`src/rtl/life_manager.sv`:
```
`default_nettype none
// ============================================================================
// Module      : life_manager
// Description : Player death / respawn sequencer. Counts deaths, freezes the
//               player through the death animation, pulses respawn, and holds
//               an invincibility window afterwards. Timing is in video frames.
// Revision    : 1.0 - initial release
// ============================================================================
module life_manager #(
    parameter int DYING_FRAMES  = 60,
    parameter int INVINC_FRAMES = 120,
    parameter int MAX_DEATHS    = 3
) (
    input  wire logic       clk,
    input  wire logic       reset_n,
    input  wire logic       frame_tick,
    input  wire logic [1:0] state_in,
    input  wire logic       hit,
    input  wire logic       fell,
    output logic [1:0]      lives,
    output logic            death_pulse,
    output logic            respawn,
    output logic            freeze,
    output logic            invincible
);

    // Counter is sized for the longer of the two frame windows so it never wraps
    localparam int c_max_frames = (DYING_FRAMES > INVINC_FRAMES) ? DYING_FRAMES : INVINC_FRAMES;
    localparam int c_cnt_w      = $clog2(c_max_frames + 1);

    localparam logic [c_cnt_w-1:0] c_dying_last  = c_cnt_w'(DYING_FRAMES);
    localparam logic [c_cnt_w-1:0] c_invinc_last = c_cnt_w'(INVINC_FRAMES);
    localparam logic [1:0]         c_max_lives   = 2'(MAX_DEATHS);
    localparam logic [1:0]         c_game_screen = 2'd1;
    localparam logic [1:0]         c_game_over   = 2'd2;

    localparam logic [2:0] c_st_idle    = 3'd0;
    localparam logic [2:0] c_st_alive   = 3'd1;
    localparam logic [2:0] c_st_dying   = 3'd2;
    localparam logic [2:0] c_st_invinc  = 3'd3;
    localparam logic [2:0] c_st_expired = 3'd4;

    logic [2:0]         r_state;
    logic [c_cnt_w-1:0] r_cnt;
    logic [1:0]         r_lives;
    logic               r_death_pulse;
    logic               r_respawn;
    logic               r_freeze;
    logic               r_invincible;

    logic [c_cnt_w-1:0] w_cnt_inc;
    logic [1:0]         w_lives_inc;
    logic               w_die;

    // Next counter value and saturating death count
    assign w_cnt_inc   = r_cnt + c_cnt_w'(1);
    assign w_lives_inc = (r_lives == c_max_lives) ? r_lives : r_lives + 2'd1;

    // Enemy hits kill only while fully alive; falling kills even when invincible
    assign w_die = ((r_state == c_st_alive) && (hit || fell)) ||
                   ((r_state == c_st_invinc) && fell);

    // Sequencer: screen-state override first, then per-state behaviour
    always_ff @(posedge clk or negedge reset_n) begin
        if (!reset_n) begin
            r_state       <= c_st_idle;
            r_cnt         <= '0;
            r_lives       <= 2'd0;
            r_death_pulse <= 1'b0;
            r_respawn     <= 1'b0;
            r_freeze      <= 1'b0;
            r_invincible  <= 1'b0;
        end else begin
            r_death_pulse <= 1'b0;
            r_respawn     <= 1'b0;
            if (state_in != c_game_screen) begin
                // Leaving gameplay: park in IDLE; GAME_OVER keeps the count
                // visible, START_SCREEN (and the illegal code 3) clears it
                r_state      <= c_st_idle;
                r_cnt        <= '0;
                r_freeze     <= 1'b0;
                r_invincible <= 1'b0;
                if (state_in != c_game_over) begin
                    r_lives <= 2'd0;
                end
            end else if (w_die) begin
                r_state       <= c_st_dying;
                r_lives       <= w_lives_inc;
                r_death_pulse <= 1'b1;
                r_cnt         <= '0;
                r_freeze      <= 1'b1;
                r_invincible  <= 1'b0;
            end else begin
                case (r_state)
                    c_st_idle: begin
                        r_state      <= c_st_alive;
                        r_respawn    <= 1'b1;
                        r_cnt        <= '0;
                        r_freeze     <= 1'b0;
                        r_invincible <= 1'b0;
                    end
                    c_st_dying: begin
                        if (frame_tick) begin
                            if (w_cnt_inc == c_dying_last) begin
                                r_cnt <= '0;
                                if (r_lives == c_max_lives) begin
                                    // Out of lives: stay frozen until the screen changes
                                    r_state <= c_st_expired;
                                end else begin
                                    r_state      <= c_st_invinc;
                                    r_respawn    <= 1'b1;
                                    r_freeze     <= 1'b0;
                                    r_invincible <= 1'b1;
                                end
                            end else begin
                                r_cnt <= w_cnt_inc;
                            end
                        end
                    end
                    c_st_invinc: begin
                        if (frame_tick) begin
                            if (w_cnt_inc == c_invinc_last) begin
                                r_state      <= c_st_alive;
                                r_cnt        <= '0;
                                r_invincible <= 1'b0;
                            end else begin
                                r_cnt <= w_cnt_inc;
                            end
                        end
                    end
                    c_st_expired: begin
                        r_freeze <= 1'b1;
                    end
                    default: begin
                        // ALIVE without a death: nothing to do
                    end
                endcase
            end
        end
    end

    assign lives       = r_lives;
    assign death_pulse = r_death_pulse;
    assign respawn     = r_respawn;
    assign freeze      = r_freeze;
    assign invincible  = r_invincible;

endmodule
`default_nettype wire

```
`config.mk`:
```
export PLATFORM = asap7
export DESIGN_NAME = life_manager
export DESIGN_NICKNAME = d
export VERILOG_FILES = /design/src/rtl/life_manager.sv
export SDC_FILE = /design/constraint.sdc
export NUM_CORES = 1
export LEC_CHECK = 0
export ABC_AREA = 1
export BUFFER_PORTS_ARGS = -buffer_cell BUFx2_ASAP7_75t_R
export CORE_MARGIN = 0.5
export CORE_UTILIZATION = 59
export CORNER = TC
export CTS_CLUSTER_DIAMETER = 5
export DETAILED_ROUTE_END_ITERATION = 8
export PLACE_DENSITY_LB_ADDON = 0.05
export SLEW_MARGIN = 20
export SYNTH_ARGS = -nofsm -noshare
export SYNTH_HDL_FRONTEND = slang
export SYNTH_SLANG_ARGS = --single-unit
```
`constraint.sdc`:
```
# times in ps, capacitances in fF
create_clock -name clk -period 388 [get_ports clk]
set_input_delay 58.2 -clock clk [delete_from_list [all_inputs] [get_ports clk]]
set_output_delay 58.2 -clock clk [all_outputs]
set_load 2 [all_outputs]
```
`asap7_excerpts/config.mk`:
```
# Excerpt of asap7/config.mk
# A value set with ?= is a default, which the design's own settings replace.
export DONT_USE_CELLS          = *x1p*_ASAP7* *xp*_ASAP7*
export DONT_USE_CELLS          += SDF* ICG*
export IO_PLACER_H             ?= M4
export IO_PLACER_V             ?= M5
export PLACE_DENSITY ?= 0.60
export MIN_ROUTING_LAYER       ?= M2
export MIN_CLK_ROUTING_LAYER   ?= M4
export MAX_ROUTING_LAYER       ?= M7
```
`asap7_excerpts/tech.lef`:
```
# Excerpt of asap7/lef/asap7_tech_1x_201209.lef
LAYER M2
  TYPE ROUTING ;
  DIRECTION HORIZONTAL ;
  WIDTH 0.018 ;
  PITCH 0.045 0.036 ;
END M2
LAYER M3
  TYPE ROUTING ;
  DIRECTION VERTICAL ;
  PITCH 0.036 ;
  WIDTH 0.018 ;
END M3
LAYER M4
  TYPE ROUTING ;
  DIRECTION HORIZONTAL ;
  PITCH 0.048 ;
  WIDTH 0.024 ;
END M4
LAYER M5
  TYPE ROUTING ;
  DIRECTION VERTICAL ;
  PITCH 0.048 ;
  WIDTH 0.024 ;
END M5
LAYER M6
  TYPE ROUTING ;
  DIRECTION HORIZONTAL ;
  PITCH 0.064 ;
  WIDTH 0.032 ;
END M6
LAYER M7
  TYPE ROUTING ;
  DIRECTION VERTICAL ;
  PITCH 0.064 ;
  WIDTH 0.032 ;
  TYPE ROUTING ;
  DIRECTION VERTICAL ;
END M7
# Excerpt of asap7/lef/asap7sc7p5t_28_R_1x_220121a.lef
SITE asap7sc7p5t
  CLASS CORE ;
  SIZE 0.054 BY 0.270 ;
END asap7sc7p5t
```
`asap7_excerpts/setRC.tcl`:
```
# Excerpt of asap7/setRC.tcl
# Resistance in kohm and capacitance in fF, per um of wire. Final timing uses extracted values instead.
set_layer_rc -layer M2 -resistance 4.62311E-02 -capacitance 1.84542E-01
set_layer_rc -layer M3 -resistance 3.63251E-02 -capacitance 1.53955E-01
set_layer_rc -layer M4 -resistance 2.03083E-02 -capacitance 1.89434E-01
set_layer_rc -layer M5 -resistance 1.93005E-02 -capacitance 1.71593E-01
set_layer_rc -layer M6 -resistance 1.18619E-02 -capacitance 1.76146E-01
set_layer_rc -layer M7 -resistance 1.25311E-02 -capacitance 1.47030E-01
set_wire_rc -signal -resistance 3.23151E-02 -capacitance 1.73323E-01
set_wire_rc -clock -resistance 5.13971E-02 -capacitance 1.44549E-01
```
`asap7_excerpts/cells.lib`:
```
/* An excerpt, not the whole library; the values are those that the flow read. It holds, for a
   selection of cell families, the type with the most total area after synthesis of the first run.
   It also covers part of the worst setup path after synthesis of the first run. Some of that path's
   arcs have their delay table, in full. Units and nominal conditions, the same in each file, are
   given once. Everything else is left out. */
/* asap7/lib/NLDM/asap7sc7p5t_INVBUF_RVT_TT_nldm_220122.lib.gz */
library (asap7sc7p5t_INVBUF_RVT_TT_nldm_211120) {
  delay_model : table_lookup;
  capacitive_load_unit (1,ff);
  leakage_power_unit : "1pW";
  time_unit : "1ps";
  voltage_unit : "1V";
  input_threshold_pct_fall : 50;
  input_threshold_pct_rise : 50;
  nom_temperature : 25;
  nom_voltage : 0.7;
  output_threshold_pct_fall : 50;
  output_threshold_pct_rise : 50;
  slew_lower_threshold_pct_fall : 10;
  slew_lower_threshold_pct_rise : 10;
  slew_upper_threshold_pct_fall : 90;
  slew_upper_threshold_pct_rise : 90;
  operating_conditions (PVT_0P7V_25C) {
    process : 1;
    temperature : 25;
    voltage : 0.7;
  }
  cell (INVx1_ASAP7_75t_R) {
    area : 0.04374;
    leakage_power () {
      value : 51.1588;
    }
    pin (Y) {
      direction : output;
      function : "!A";
    }
    pin (A) {
      direction : input;
      capacitance : 0.619928;
      rise_capacitance : 0.619928;
      fall_capacitance : 0.619647;
    }
  }
}
/* asap7/lib/NLDM/asap7sc7p5t_OA_RVT_TT_nldm_211120.lib.gz */
library (asap7sc7p5t_OA_RVT_TT_nldm_211120) {
  lu_table_template (delay_template_7x7_x1) {
    variable_1 : input_net_transition;
    variable_2 : total_output_net_capacitance;
  }
  cell (OAI21x1_ASAP7_75t_R) {
    area : 0.11664;
    leakage_power () {
      value : 140.085;
    }
    pin (Y) {
      direction : output;
      function : "(!A1 * !A2) + (!B)";
      timing () {
        related_pin : "A2";
        timing_sense : negative_unate;
        timing_type : combinational;
        cell_fall (delay_template_7x7_x1) {
          index_1 ("5, 10, 20, 40, 80, 160, 320");
          index_2 ("0.72, 1.44, 2.88, 5.76, 11.52, 23.04, 46.08");
          values ( \
            "7.93771, 10.0274, 14.1564, 22.3488, 38.6922, 71.3622, 136.674", \
            "9.15038, 11.2579, 15.4091, 23.6117, 39.9646, 72.624, 137.934", \
            "11.1191, 13.4981, 17.8524, 26.0543, 42.4635, 75.1129, 140.378", \
            "14.0621, 16.9359, 21.9755, 30.9006, 47.2554, 79.7916, 145.194", \
            "17.9028, 21.7487, 28.0838, 38.6772, 56.7831, 89.4328, 155.082", \
            "22.6691, 27.8013, 36.4449, 50.1675, 72.1214, 108.749, 174.267", \
            "28.2211, 35.3071, 47.0391, 65.5644, 94.2023, 138.655, 212.516" \
          );
        }
      }
    }
    pin (A1) {
      direction : input;
      capacitance : 1.1124;
      rise_capacitance : 1.1124;
      fall_capacitance : 1.09705;
    }
    pin (A2) {
      direction : input;
      capacitance : 0.952497;
      rise_capacitance : 0.952497;
      fall_capacitance : 0.952422;
    }
    pin (B) {
      direction : input;
      capacitance : 1.25069;
      rise_capacitance : 1.24855;
      fall_capacitance : 1.25069;
    }
  }
}
/* asap7/lib/NLDM/asap7sc7p5t_SEQ_RVT_TT_nldm_220123.lib */
library (asap7sc7p5t_SEQ_RVT_TT_nldm_220123) {
  lu_table_template (delay_template_7x7) {
    variable_1 : input_net_transition;
    variable_2 : total_output_net_capacitance;
  }
  cell (DFFASRHQNx1_ASAP7_75t_R) {
    area : 0.37908;
    leakage_power () {
      value : 288.555;
    }
    pin (QN) {
      direction : output;
      function : "IQN";
      timing () {
        related_pin : "CLK";
        timing_sense : non_unate;
        timing_type : rising_edge;
        cell_rise (delay_template_7x7) {
          index_1 ("5, 10, 20, 40, 80, 160, 320");
          index_2 ("0.72, 1.44, 2.88, 5.76, 11.52, 23.04, 46.08");
          values ( \
            "51.286, 56.4726, 65.0016, 79.1087, 103.387, 149.391, 240.437", \
            "53.0107, 58.1956, 66.7304, 80.8384, 105.117, 151.12, 242.151", \
            "56.3661, 61.5683, 70.0939, 84.197, 108.496, 154.343, 245.679", \
            "61.9452, 67.1315, 75.668, 89.7751, 114.05, 160.054, 251.087", \
            "69.8395, 75.034, 83.5705, 97.6775, 121.97, 167.944, 259.157", \
            "80.5917, 85.7686, 94.3048, 108.414, 132.658, 178.637, 269.669", \
            "94.6007, 99.7828, 108.309, 122.414, 146.703, 192.672, 283.54" \
          );
        }
      }
    }
    pin (CLK) {
      direction : input;
      capacitance : 0.462899;
      rise_capacitance : 0.462899;
      fall_capacitance : 0.461096;
    }
    pin (D) {
      direction : input;
      capacitance : 0.561679;
      rise_capacitance : 0.561679;
      fall_capacitance : 0.558755;
    }
    pin (RESETN) {
      direction : input;
      capacitance : 0.73979;
      rise_capacitance : 0.73979;
      fall_capacitance : 0.737324;
    }
    pin (SETN) {
      direction : input;
      capacitance : 1.07945;
      rise_capacitance : 1.07724;
      fall_capacitance : 1.07945;
    }
    ff (IQN,IQNN) {
      clear : "!SETN";
      clocked_on : "CLK";
      next_state : "!D";
      preset : "!RESETN";
    }
  }
}
/* asap7/lib/NLDM/asap7sc7p5t_SIMPLE_RVT_TT_nldm_211120.lib.gz */
library (asap7sc7p5t_SIMPLE_RVT_TT_nldm_211120) {
  lu_table_template (delay_template_7x7_x1) {
    variable_1 : input_net_transition;
    variable_2 : total_output_net_capacitance;
  }
  cell (NAND2x1_ASAP7_75t_R) {
    area : 0.08748;
    pin (Y) {
      direction : output;
      function : "(!A) + (!B)";
      timing () {
        related_pin : "B";
        timing_sense : negative_unate;
        timing_type : combinational;
        cell_rise (delay_template_7x7_x1) {
          index_1 ("5, 10, 20, 40, 80, 160, 320");
          index_2 ("0.72, 1.44, 2.88, 5.76, 11.52, 23.04, 46.08");
          values ( \
            "8.419, 11.4826, 17.3441, 28.825, 51.5979, 97.0323, 187.847", \
            "10.162, 13.1686, 19.0423, 30.5922, 53.3917, 98.8044, 189.635", \
            "13.3084, 16.7799, 22.6515, 34.1504, 57.0868, 102.469, 193.251", \
            "17.7759, 22.5123, 29.8862, 41.8162, 64.6018, 110.272, 200.694", \
            "24.1527, 30.6965, 40.686, 55.8825, 79.3889, 124.63, 215.237", \
            "33.4962, 42.2914, 56.0224, 77.1194, 108.249, 155.287, 246.146", \
            "47.5216, 58.9688, 78.0247, 106.629, 149.89, 212.137, 307.112" \
          );
        }
      }
    }
    pin (A) {
      direction : input;
      capacitance : 0.990183;
      rise_capacitance : 0.990183;
      fall_capacitance : 0.953971;
    }
    pin (B) {
      direction : input;
      capacitance : 0.990331;
      rise_capacitance : 0.988843;
      fall_capacitance : 0.990331;
    }
  }
}
```
* Use of the excerpt's cells after synthesis of the first run
** Instances and area
- DFFASRHQNx1 :: number 16, area of all instances 6.065 um^2
- OAI21x1 :: number 10, area of all instances 1.166 um^2
- INVx1 :: number 25, area of all instances 1.094 um^2
- NAND2x1 :: number 10, area of all instances 0.875 um^2
- other types (24) :: number 76, area of all instances 8.690 um^2
- all cells :: number 137, area of all instances 17.890 um^2

* Worst setup path after synthesis of the first run, arc by arc
OpenSTA, ideal clock, no wires.
** Launch
- Path kind :: flip-flop to flip-flop
- Launch clock arrival :: 0.0 ps
** Arcs
- DFFASRHQNx1 :: arc CLK to QN, edges rise to rise, input transition 0.0 ps, load capacitance 5.28 fF, cell delay 75.0 ps, arrival at the output 75.0 ps
- NOR2x2 :: arc B to Y, edges rise to fall, input transition 59.3 ps, load capacitance 3.03 fF, cell delay 23.2 ps, arrival at the output 98.3 ps
- INVx1 :: arc A to Y, edges fall to rise, input transition 24.5 ps, load capacitance 0.95 fF, cell delay 13.8 ps, arrival at the output 112.1 ps
- OAI21x1 :: arc A2 to Y, edges rise to fall, input transition 15.4 ps, load capacitance 2.28 fF, cell delay 15.0 ps, arrival at the output 127.1 ps
- NAND2x1 :: arc B to Y, edges fall to rise, input transition 26.9 ps, load capacitance 2.13 fF, cell delay 21.8 ps, arrival at the output 148.9 ps
- NOR2x1 :: arc B to Y, edges rise to fall, input transition 28.8 ps, load capacitance 0.96 fF, cell delay 14.5 ps, arrival at the output 163.4 ps
- AOI21x1 :: arc A2 to Y, edges fall to rise, input transition 20.2 ps, load capacitance 3.51 fF, cell delay 25.3 ps, arrival at the output 188.7 ps
- AOI21x1 :: arc B to Y, edges rise to fall, input transition 37.8 ps, load capacitance 4.63 fF, cell delay 27.6 ps, arrival at the output 216.3 ps
- NAND2x2 :: arc B to Y, edges fall to rise, input transition 34.3 ps, load capacitance 4.74 fF, cell delay 25.5 ps, arrival at the output 241.9 ps
- INVx3 :: arc A to Y, edges rise to fall, input transition 33.4 ps, load capacitance 1.93 fF, cell delay 11.2 ps, arrival at the output 253.1 ps
- NOR2x2 :: arc A to Y, edges fall to rise, input transition 12.0 ps, load capacitance 0.56 fF, cell delay 9.6 ps, arrival at the output 262.7 ps
** End of the path
- Arrival :: 262.7 ps
- Required time :: 366.1 ps
- Setup slack :: 103.4 ps

==> key figures, run 1 <==
Clock tree
  • Cts repair resizes: 0
  • CTS Hold Bufs: 0
  • H-tree Lvls: 1
  • Clock Latency Late Sink: between 40 and 50 ps
  • Clock tree buffer depth: 2
  • Clk slew on worst S/H paths: approximately 29 ps
  • Clock root cell: BUFx2
  • # Post-CTS Setup Buffers: 0
  • CTS tree: built
  • CTS buffer count: 3
  • Sink Count: 16

Final layout
  • Final #Nets: ~180
  • Area Overhead vs Synth: 17.3%
  • Most common cell after layout, fill and taps aside: INVx1
  • Final cell count without fillers: 208
  • Antenna Cells: 0
  • Final instance area: between 20 and 25 um2
  • Share of cells above drive strength 1: between 20% and 30%
  • Most frequent cells in the layout: 25 x INVx1, 16 x DFFASRHQNx1, 16 x TIEHIx1
  • Fillers: 160

Yosys
  • Synth Warn #: 1
  • Dominant cell type by area after synthesis: DFFASRHQNx1
  • Register area share after synthesis: around 34%
  • Largest cells by area after synthesis: DFFASRHQNx1 34%, OAI21x1 6.5%, INVx1 6.1%
  • Mapped cell area: roughly 18 um2
  • Mapped Cells: 137
  • Cell variety after synth: 28
  • Synth top area share: 33.9%
  • Number of synthesized register bits: 16
  • Syn_area_per_cell: 0.131 um2

Worst setup path
  • Crit. End Element: register
  • CP startpoint kind: register
  • CP arrival: 337 ps
  • Worst r2r path cells: 9
  • WS Path Type: reg -> reg
  • Critical-path maximum fanout: 7
  • Worst path required time: 416 ps

Timing
  • Slew Viols, Final: 0
  • Post-Route Skew: approximately 3.4 ps
  • Fmax: about 3200 MHz
  • Min cycle time layout: ~310 ps
  • Final setup vio count: 0
  • Sum Neg Setup Slack: 0 ps
  • Worst Tran Pin Value: around 70 ps
  • Slew HR: 78.1%
  • RSZ-0062 raised after global routing: false
  • Hold slack: about 14 ps
  • Ratio of final minimum period to clock period: between 70% and 80%
  • Final Hold Violating Endpoints: 0

Route
  • First-iteration detailed-routing DRC count: 17
  • ANT nets after route: 0
  • Via Count: between 1000 and 1500
  • M4 WL: 19 um
  • Uppermost layer routed: M5
  • M3 Wirelength: roughly 140 um
  • DRT Wirelength: between 200 and 300 um
  • Vias/cell: around 5.7
  • Routed length on M2: ~110 um
  • Drt drc: 0
  • TritonRoute pass-1 iters: 3
  • DR WL/cell: ~1.3 um

Place
  • Area post-placement: roughly 21 um2
  • Hpwl dp: ~240 um
  • IO Port Bufs: 12
  • GP Congestion: about 0.5
  • Post-placement cell count: between 200 and 250

Pwr
  • Sw power: about 0.000038 W
  • Total power draw: between 0.0001 and 0.00015 W
  • Sequential power share: between 30% and 40%
  • Leak: ~16 nW
  • Pwr/cell area: 4800 nW/um2
  • Sw frac: a little under two fifths
  • Clock power share: 31.9%
  • Maximum vdd drop: around 3100 uV
  • Power Internal: 0.0000626 W
  • Comb pwr share: between 20 and 30%

Min path
  • Hold WC Path Type: in -> async

Job
  • MaxCap Viol Count: 0

Floorplanning
  • # rows: 20
  • I/O pins: 13
  • Starting Density: 60.7%
  • Die Area: 42.3 um2
  • CORE AREA: 29.5 um2
  • Chip width: 6.51 um
  • Die H: 6.51 um

Run status
  • Status: completed

GRT
  • Overall Global Routing Usage: 8.88%
  • Pin count of the biggest net entering global routing: 17
  • Vias in the first global route: roughly 1100
  • Total gr overflow: 0
  • First-pass GRT wire length: ~470 um
-- path summary, 6_finish.rpt --
path                       slack [ps]                    from                     end
hold reg to reg                    58  invincible$_DFFE_PN0P_  invincible$_DFFE_PN0P_
max in group asynchronous         351                 reset_n  r_state[2]$_DFFE_PN0P_
min in group clk                   44             state_in[0]    lives[1]$_DFFE_PN0P_
setup / recovery                   79  r_state[0]$_DFFE_PN0P_    r_cnt[5]$_DFFE_PN0P_
hold / removal                     14                 reset_n    lives[0]$_DFFE_PN0P_
setup reg to reg                   79  r_state[0]$_DFFE_PN0P_    r_cnt[5]$_DFFE_PN0P_
-- metrics by stage --
step	util (%)	setup WS [ps]
detailed placement	69.9	84.6
finish	71.2	79.0
floorplan	-	103
global route	71.2	66.4
global placement	69.9	89.0
CTS	71.2	79.1
-- critical path, cell delays in order, from the launching register on --
cell	delay [ps]
DFFASRHQNx1	80
INVx4	20
NAND2x2	18
NOR2x2	22
NOR2x2	27
NAND2x2	15
AOI21x1	27
AOI21x1	30
NAND2x2	28
AND2x4	25
-- registers in the layout, summed over array words and instances (netlist names) --
signal / count
r_state: 3
respawn: 1
death_pulse: 1
freeze: 1
r_cnt: 7
invincible: 1
lives: 2
-- per-layer routing --
layer  track usage [%]  up-vias
M1                   -      474
M2                20.8      656
M3                18.7       53
M4                1.50       10
M5                2.37        0
M6                   0        0
M7                   0        -
-- cell usage after synthesis --
cell / instances
AND2x4: 4
NAND2x2: 6
INVx4: 1
AND4x1: 2
XOR2x2: 3
OR3x1: 4
AO21x1: 4
NOR3x1: 1
NOR2x1: 10
INVx3: 2
XOR2x1: 1
NOR2x2: 5
AOI21x1: 7
AO22x1: 1
AOI22x1: 1
AOI211x1: 1
OAI21x1: 10
INVx1: 25
OA21x2: 5
AND3x1: 1
AND2x2: 4
DFFASRHQNx1: 16
NAND3x1: 6
NAND2x1: 10
OR4x1: 1
AND5x1: 1
TIEHIx1: 1
INVx2: 4
-- power by group through the flow --
stage / registers, W / logic, W / clock network [W]
final: 0.0000395 / 0.0000291 / 0.0000321
after global routing: 0.0000398 / 0.0000307 / 0.0000341
after CTS: 0.0000395 / 0.0000292 / 0.0000325
after detailed placement: 0.0000405 / 0.0000292 / 0
after global placement: 0.0000403 / 0.0000288 / 0
after floorplan: 0.0000400 / 0.0000229 / 0
-- kinds of logic after synthesis --
family	after synthesis	share of synthesized area, %
XOR/XNOR	4	3.67
flip-flops	16	33.9
AO/OA/AOI/OAI	29	18.4
buffers and inverters	32	8.72
AND/OR/NAND/NOR	55	35.0
other	1	0.244
-- area by class of cell --
class | instances | area, um2 | area share (%)
multi-input combinational | 88 | 10.2 | 48.7
sequential | 16 | 6.07 | 28.9
inverter | 32 | 1.56 | 7.44
tap | 40 | 1.17 | 5.56
timing repair buffer | 12 | 0.875 | 4.17
tie | 16 | 0.700 | 3.34
clock buffer | 4 | 0.394 | 1.88
Power figures use the tool's default switching activity.
==> run 2: changes to the inputs <==
Settings changed: ABC_AREA 1 to 0, CORE_UTILIZATION 59 to 52.
Clock period 388 ps to 280 ps, I/O delays scaled along.
==> key figures, run 2 <==
Run status
  • Status: complete, but fails checks
  • Failing checks: negative hold slack

Final layout
  • Core Util, Final: between 60% and 70%
  • Most frequent cells in the layout: 18 x INVx1, 16 x DFFASRHQNx1, 16 x TIEHIx1
  • Max reg flops: 7
  • Area Overhead vs Synth: 22.8%
  • Share of cells above drive strength 1: 35.5%
  • Fillers: 154
  • Most common cell after layout, fill and taps aside: INVx1
  • Final #Nets: 164
  • Top reg by flops: r_cnt
  • Antenna Cells: 0

Yosys
  • Synth Warn #: 1
  • Complex-gate fraction of the synthesized area: approximately a quarter
  • Largest family of logic cells by synthesized area: simple AND/OR/NAND/NOR gates
  • Cell variety after synth: 30
  • Ys flop type: DFFASRHQNx1
  • Number of synthesized register bits: 16
  • Simple-gate share of the synthesized area: between 20% and 30%
  • Register area share after synthesis: 39.1%
  • Async S/R FF share, synth: 100%
  • Synth top area share: 39.1%
  • Mapped Cells: between 100 and 150
  • Dominant cell type by area after synthesis: DFFASRHQNx1
  • Syn_area_per_cell: between 0.1 and 0.15 um2
  • Adder-cell share of the synthesized area: 0%
  • Largest cells by area after synthesis: DFFASRHQNx1 39%, INVx1 5.4%, OA211x2 5.3%
  • Xor-xnor portion of the synthesized cell area: 2.07%
  • Most frequent cell after synthesis: INVx1
  • Mapped cell area: roughly 16 um2
  • Post-synth top cells: 19 x INVx1, 16 x DFFASRHQNx1, 7 x OA211x2

Timing
  • Post-Route Skew: around 3.3 ps
  • Worst Tran Pin Value: a little under 70 ps
  • Slew HR: around four fifths
  • Fmax: 3660 MHz
  • Final setup vio count: 0
  • RSZ-0062 raised after global routing: false
  • Hold slack: -0.262 ps
  • Ratio of final minimum period to clock period: between 90% and 100%
  • Slew Viols, Final: 0
  • Min cycle time layout: approximately 270 ps
  • Final Hold Violating Endpoints: 1

Worst setup path
  • Worst R2R Start: r_cnt[1]$_DFFE_PN0P_
  • WS Path Type: reg -> reg
  • CP arrival: around 300 ps
  • Crit path buffers/inverters: 0
  • Crit. End Element: register
  • Critical-path maximum fanout: 8
  • CP startpoint kind: register
  • Max stage delay on crit path: 78 ps
  • FF-to-FF setup slack: 7 ps
  • Crit path max-delay family: simple AND/OR/NAND/NOR gates
  • Slowest CP cell: DFFASRHQNx1
  • R2R Path End: r_state[1]$_DFFE_PN0P_
  • Worst r2r path cells: 5
  • Worst path required time: 305 ps
  • Critical path's most frequent cell: OR4x1
  • Crit-path cells: OR4x1 > OR4x1 > AND2x2 > OR5x1 > OAI21x1

Floorplanning
  • Starting Density: about 53%
  • Die H: 6.46 um
  • CORE AREA: 29.2 um2
  • # rows: 20
  • I/O pins: 13
  • Chip width: roughly 6.5 um
  • Die Area: roughly 42 um2

Route
  • DR WL/cell: between 1 and 1.5 um
  • Vias/cell: about 6.4
  • ANT nets after route: 0
  • First-iteration detailed-routing DRC count: 25
  • Via Count: about 1300
  • Drt drc: 0
  • TritonRoute pass-1 iters: 4
  • DRT Wirelength: 290 um

GRT
  • Total gr overflow: 0
  • Pin count of the biggest net entering global routing: 17
  • Overall Global Routing Usage: under 10%
  • Vias in the first global route: roughly 1100
  • First-pass GRT wire length: a little under 500 um

Clock tree
  • Clock Latency Late Sink: 43 ps
  • Clock root cell: BUFx2
  • CTS buffer count: 3
  • Sink Count: 16
  • Clock tree buffer depth: 2
  • H-tree Lvls: 1
  • Clk slew on worst S/H paths: 28 ps
  • CTS tree: built

Pwr
  • Maximum vdd drop: about 2900 uV
  • Total power draw: around 0.00012 W
  • Pwr/cell area: 6100 nW/um2
  • Leak: roughly 16 nW

Place
  • GP Congestion: 0.496
  • IO Port Bufs: 12
  • Hpwl dp: around 230 um

Min path
  • Hold WC Path Type: in -> async

Job
  • MaxCap Viol Count: 0
run 2: changes by cell type after synthesis, moves of 4 or more:
cell	before	now
AOI21x1	7	3
NOR2x1	10	5
NAND2x2	6	0
INVx2	4	0
NAND3x1	6	0
AND3x1	1	6
OA211x2	0	7
INVx1	25	19
OAI21x1	10	4
NOR2x2	5	0
AND2x4	4	0
NAND2x1	10	3
run 2: per-layer routing:
metal | vias up | track usage, % | routed length (um)
M7 | - | 0 | 0
M6 | 0 | 0 | 0
M5 | 0 | 2.88 | 6
M4 | 11 | 1.81 | 30
M3 | 86 | 17.8 | 146
M2 | 682 | 23.0 | 105
M1 | 477 | - | -
run 2: area by class of cell:
cell class	count	area, um2	share of cell area, %
multi-input combinational	74	7.87	41.3
sequential	16	6.07	31.8
timing repair buffer	27	2.19	11.5
tap	40	1.17	6.12
inverter	19	0.846	4.44
tie	16	0.700	3.67
clock buffer	3	0.219	1.15
run 2: timing repair:
action                                  CTS  global route
hold endpoints to repair                  0             0
gates resized for setup                   0             1
hold buffers                              0             0
endpoints found under the setup margin    0             6
setup buffers                             0             2
run 2: metrics by stage:
| stage | TNS, ps | setup WS [ps] | instance area, um2 | std cells |
|---|---|---|---|---|
| floorplan | -12.9 | -12.7 | 16.2 | 132 |
| global placement | 0 | 4.61 | 18.6 | 190 |
| detailed placement | 0 | 2.20 | 18.6 | 190 |
| CTS | 0 | 4.04 | 18.9 | 193 |
| global route | 0 | 0.201 | 19.1 | 195 |
| finish | 0 | 6.66 | 19.1 | 195 |
run 2: power by group:
part / internal (W) / switching [W] / leakage [nW]
logic: 0.0000151 / 0.0000182 / 13.0
clock network: 0.0000112 / 0.0000200 / 0.205
registers: 0.0000454 / 0.00000631 / 2.31
run 2: kinds of logic after synthesis:
group / after synthesis
AOI/OAI and AO/OA: 31
xor gates and xnor gates: 2
buffers and inverters: 26
DFF: 16
other: 1
and+or+nand+nor: 41
run 2: how the worst max path moves through the flow:
stage                              to  slack (ps)  depth (start not counted)              startpoint
2_1_floorplan  r_state[1]$_DFFE_PN0P_         -13                          6  r_state[1]$_DFFE_PN0P_
3_3_place_gp   r_state[1]$_DFFE_PN0P_           5                          5    r_cnt[4]$_DFFE_PN0P_
3_5_place_dp   r_state[1]$_DFFE_PN0P_           2                          5    r_cnt[4]$_DFFE_PN0P_
4_1_cts        r_state[1]$_DFFE_PN0P_           4                          5    r_cnt[4]$_DFFE_PN0P_
5_1_grt        r_state[1]$_DFFE_PN0P_         0.2                          5    r_cnt[1]$_DFFE_PN0P_
6_report       r_state[1]$_DFFE_PN0P_           7                          5    r_cnt[1]$_DFFE_PN0P_
==> run 3: changes to the inputs <==
Settings changed: CORE_MARGIN 0.5 to 2.5, CORE_UTILIZATION 52 to 45.
==> key figures, run 3 (synthesis results as in run 2) <==
Run status
  • Status: completed

Route
  • DRT Wirelength: between 300 and 400 um
  • Via Count: around 1200
  • ANT nets after route: 0
  • DR WL/cell: approximately 1.6 um
  • Drt drc: 0
  • First-iteration detailed-routing DRC count: 28
  • Vias/cell: around 6
  • TritonRoute pass-1 iters: 3

Worst setup path
  • Worst path required time: approximately 320 ps
  • Crit. End Element: register
  • CP arrival: 319 ps
  • Critical-path maximum fanout: 9
  • WS Path Type: reg -> reg
  • CP startpoint kind: register

Timing
  • Hold slack: 15.0 ps
  • Sum Neg Setup Slack: 0 ps
  • Post-Route Skew: 3.48 ps
  • Slew Viols, Final: 0
  • Fmax: around 3600 MHz
  • Min cycle time layout: 276 ps
  • Slew HR: 77.3%
  • Final setup vio count: 0
  • Final Hold Violating Endpoints: 0
  • Worst Tran Pin Value: slightly above 70 ps
  • Ratio of final minimum period to clock period: approximately 99%
  • Post-route setup slack: 3.95 ps
  • RSZ-0062 raised after global routing: false

Final layout
  • Share of cells above drive strength 1: 38.4%
  • Antenna Cells: 0
  • Final cell count without fillers: slightly above 200
  • Max reg flops: 7
  • Fillers: approximately 200
  • Top reg by flops: r_cnt
  • Most frequent cells in the layout: 22 x BUFx3, 19 x INVx1, 16 x BUFx2, 16 x DFFASRHQNx1, 16 x TIEHIx1
  • Area Overhead vs Synth: 28.7%
  • Final #Nets: between 150 and 200
  • Most common cell after layout, fill and taps aside: BUFx3
  • Final instance area: ~20 um2

Floorplanning
  • Starting Density: 46.9%
  • Die Area: 118 um2
  • # rows: 21
  • CORE AREA: 33.1 um2
  • Die H: ~11 um
  • I/O pins: 13
  • Chip width: 10.9 um

Pwr
  • Maximum vdd drop: 3650 uV
  • Leak: about 17 nW
  • Sequential power share: 39.0%
  • Sw power: about 0.000047 W
  • Comb pwr share: around a quarter
  • Pwr/cell area: roughly 6600 nW/um2
  • Power Internal: 0.0000843 W
  • Clock power share: roughly a third
  • Sw frac: a little over a third

Clock tree
  • Clock tree buffer depth: 2
  • Cts repair resizes: 0
  • Sink Count: 16
  • CTS buffer count: 3
  • H-tree Lvls: 1
  • Clock root cell: BUFx2
  • CTS tree: built
  • Clk slew on worst S/H paths: between 20 and 30 ps
  • Clock Latency Late Sink: between 40 and 50 ps

GRT
  • Vias in the first global route: roughly 1200
  • Total gr overflow: 0
  • Pin count of the biggest net entering global routing: 17
  • Overall Global Routing Usage: approximately 3.3%
  • First-pass GRT wire length: roughly 530 um

Place
  • Post-placement cell count: 197
  • GP Congestion: between 0.4 and 0.5
  • Area post-placement: about 19 um2
  • Dpl ws: -4.18 ps
  • Hpwl dp: around 260 um
  • IO Port Bufs: 12

Job
  • MaxCap Viol Count: 0

Min path
  • Hold WC Path Type: in -> async
[run 3: metal layers]
metal,routed length (um),track usage (%)
M3,173,7.19
M2,123,6.57
M6,0,0
M4,28,1.59
M5,5,0.744
M7,0,0
[run 3: worst paths after layout]
kind,depth (start not counted),start,end,slack [ps]
max,6,r_cnt[0]$_DFFE_PN0P_,r_cnt[4]$_DFFE_PN0P_,4
min,2,reset_n,r_cnt[0]$_DFFE_PN0P_,15
max reg2reg,6,r_cnt[0]$_DFFE_PN0P_,r_cnt[4]$_DFFE_PN0P_,4
min reg2reg,2,freeze$_DFFE_PN0P_,freeze$_DFFE_PN0P_,69
max in group asynchronous,2,reset_n,lives[1]$_DFFE_PN0P_,243
min in group clk,2,state_in[0],freeze$_DFFE_PN0P_,27
[run 3: stage by stage]
stage / total power, W / utilization, %
after floorplan: 0.0000747 / -
after global placement: 0.0000868 / 57.9
after detailed placement: 0.0000869 / 57.9
after CTS: 0.000131 / 60.1
after global routing: 0.000136 / 60.4
final: 0.000131 / 60.4
[run 3: repair_timing]
action,CTS,global route
hold buffers,0,1
setup buffers,4,0
setup endpoints to repair,4,0
endpoints found under the hold margin,0,7
[run 3: power by group through the flow]
stage | Combinational [W] | Sequential [W] | Clock (W)
CTS | 0.0000351 | 0.0000511 | 0.0000450
floorplan | 0.0000234 | 0.0000513 | 0
global route | 0.0000370 | 0.0000514 | 0.0000480
detailed placement | 0.0000344 | 0.0000525 | 0
global placement | 0.0000342 | 0.0000526 | 0
finish | 0.0000350 | 0.0000512 | 0.0000449
[run 3: cell type report]
cell class                 instances  area (um2)  area share [%]
tap                               42        1.22            6.14
clock buffer                       4       0.394            1.97
timing repair buffer              35        2.87            14.4
multi-input combinational         74        7.87            39.4
tie                               16       0.700            3.51
sequential                        16        6.07            30.4
inverter                          19       0.831            4.16
[run 3: worst max-delay path, stage by stage, from the launching register on]
cell         delay (ps)
DFFASRHQNx1          78
OR3x1                40
OR5x1                41
AND4x2               32
BUFx3                24
OA211x2              30
OR3x1                29
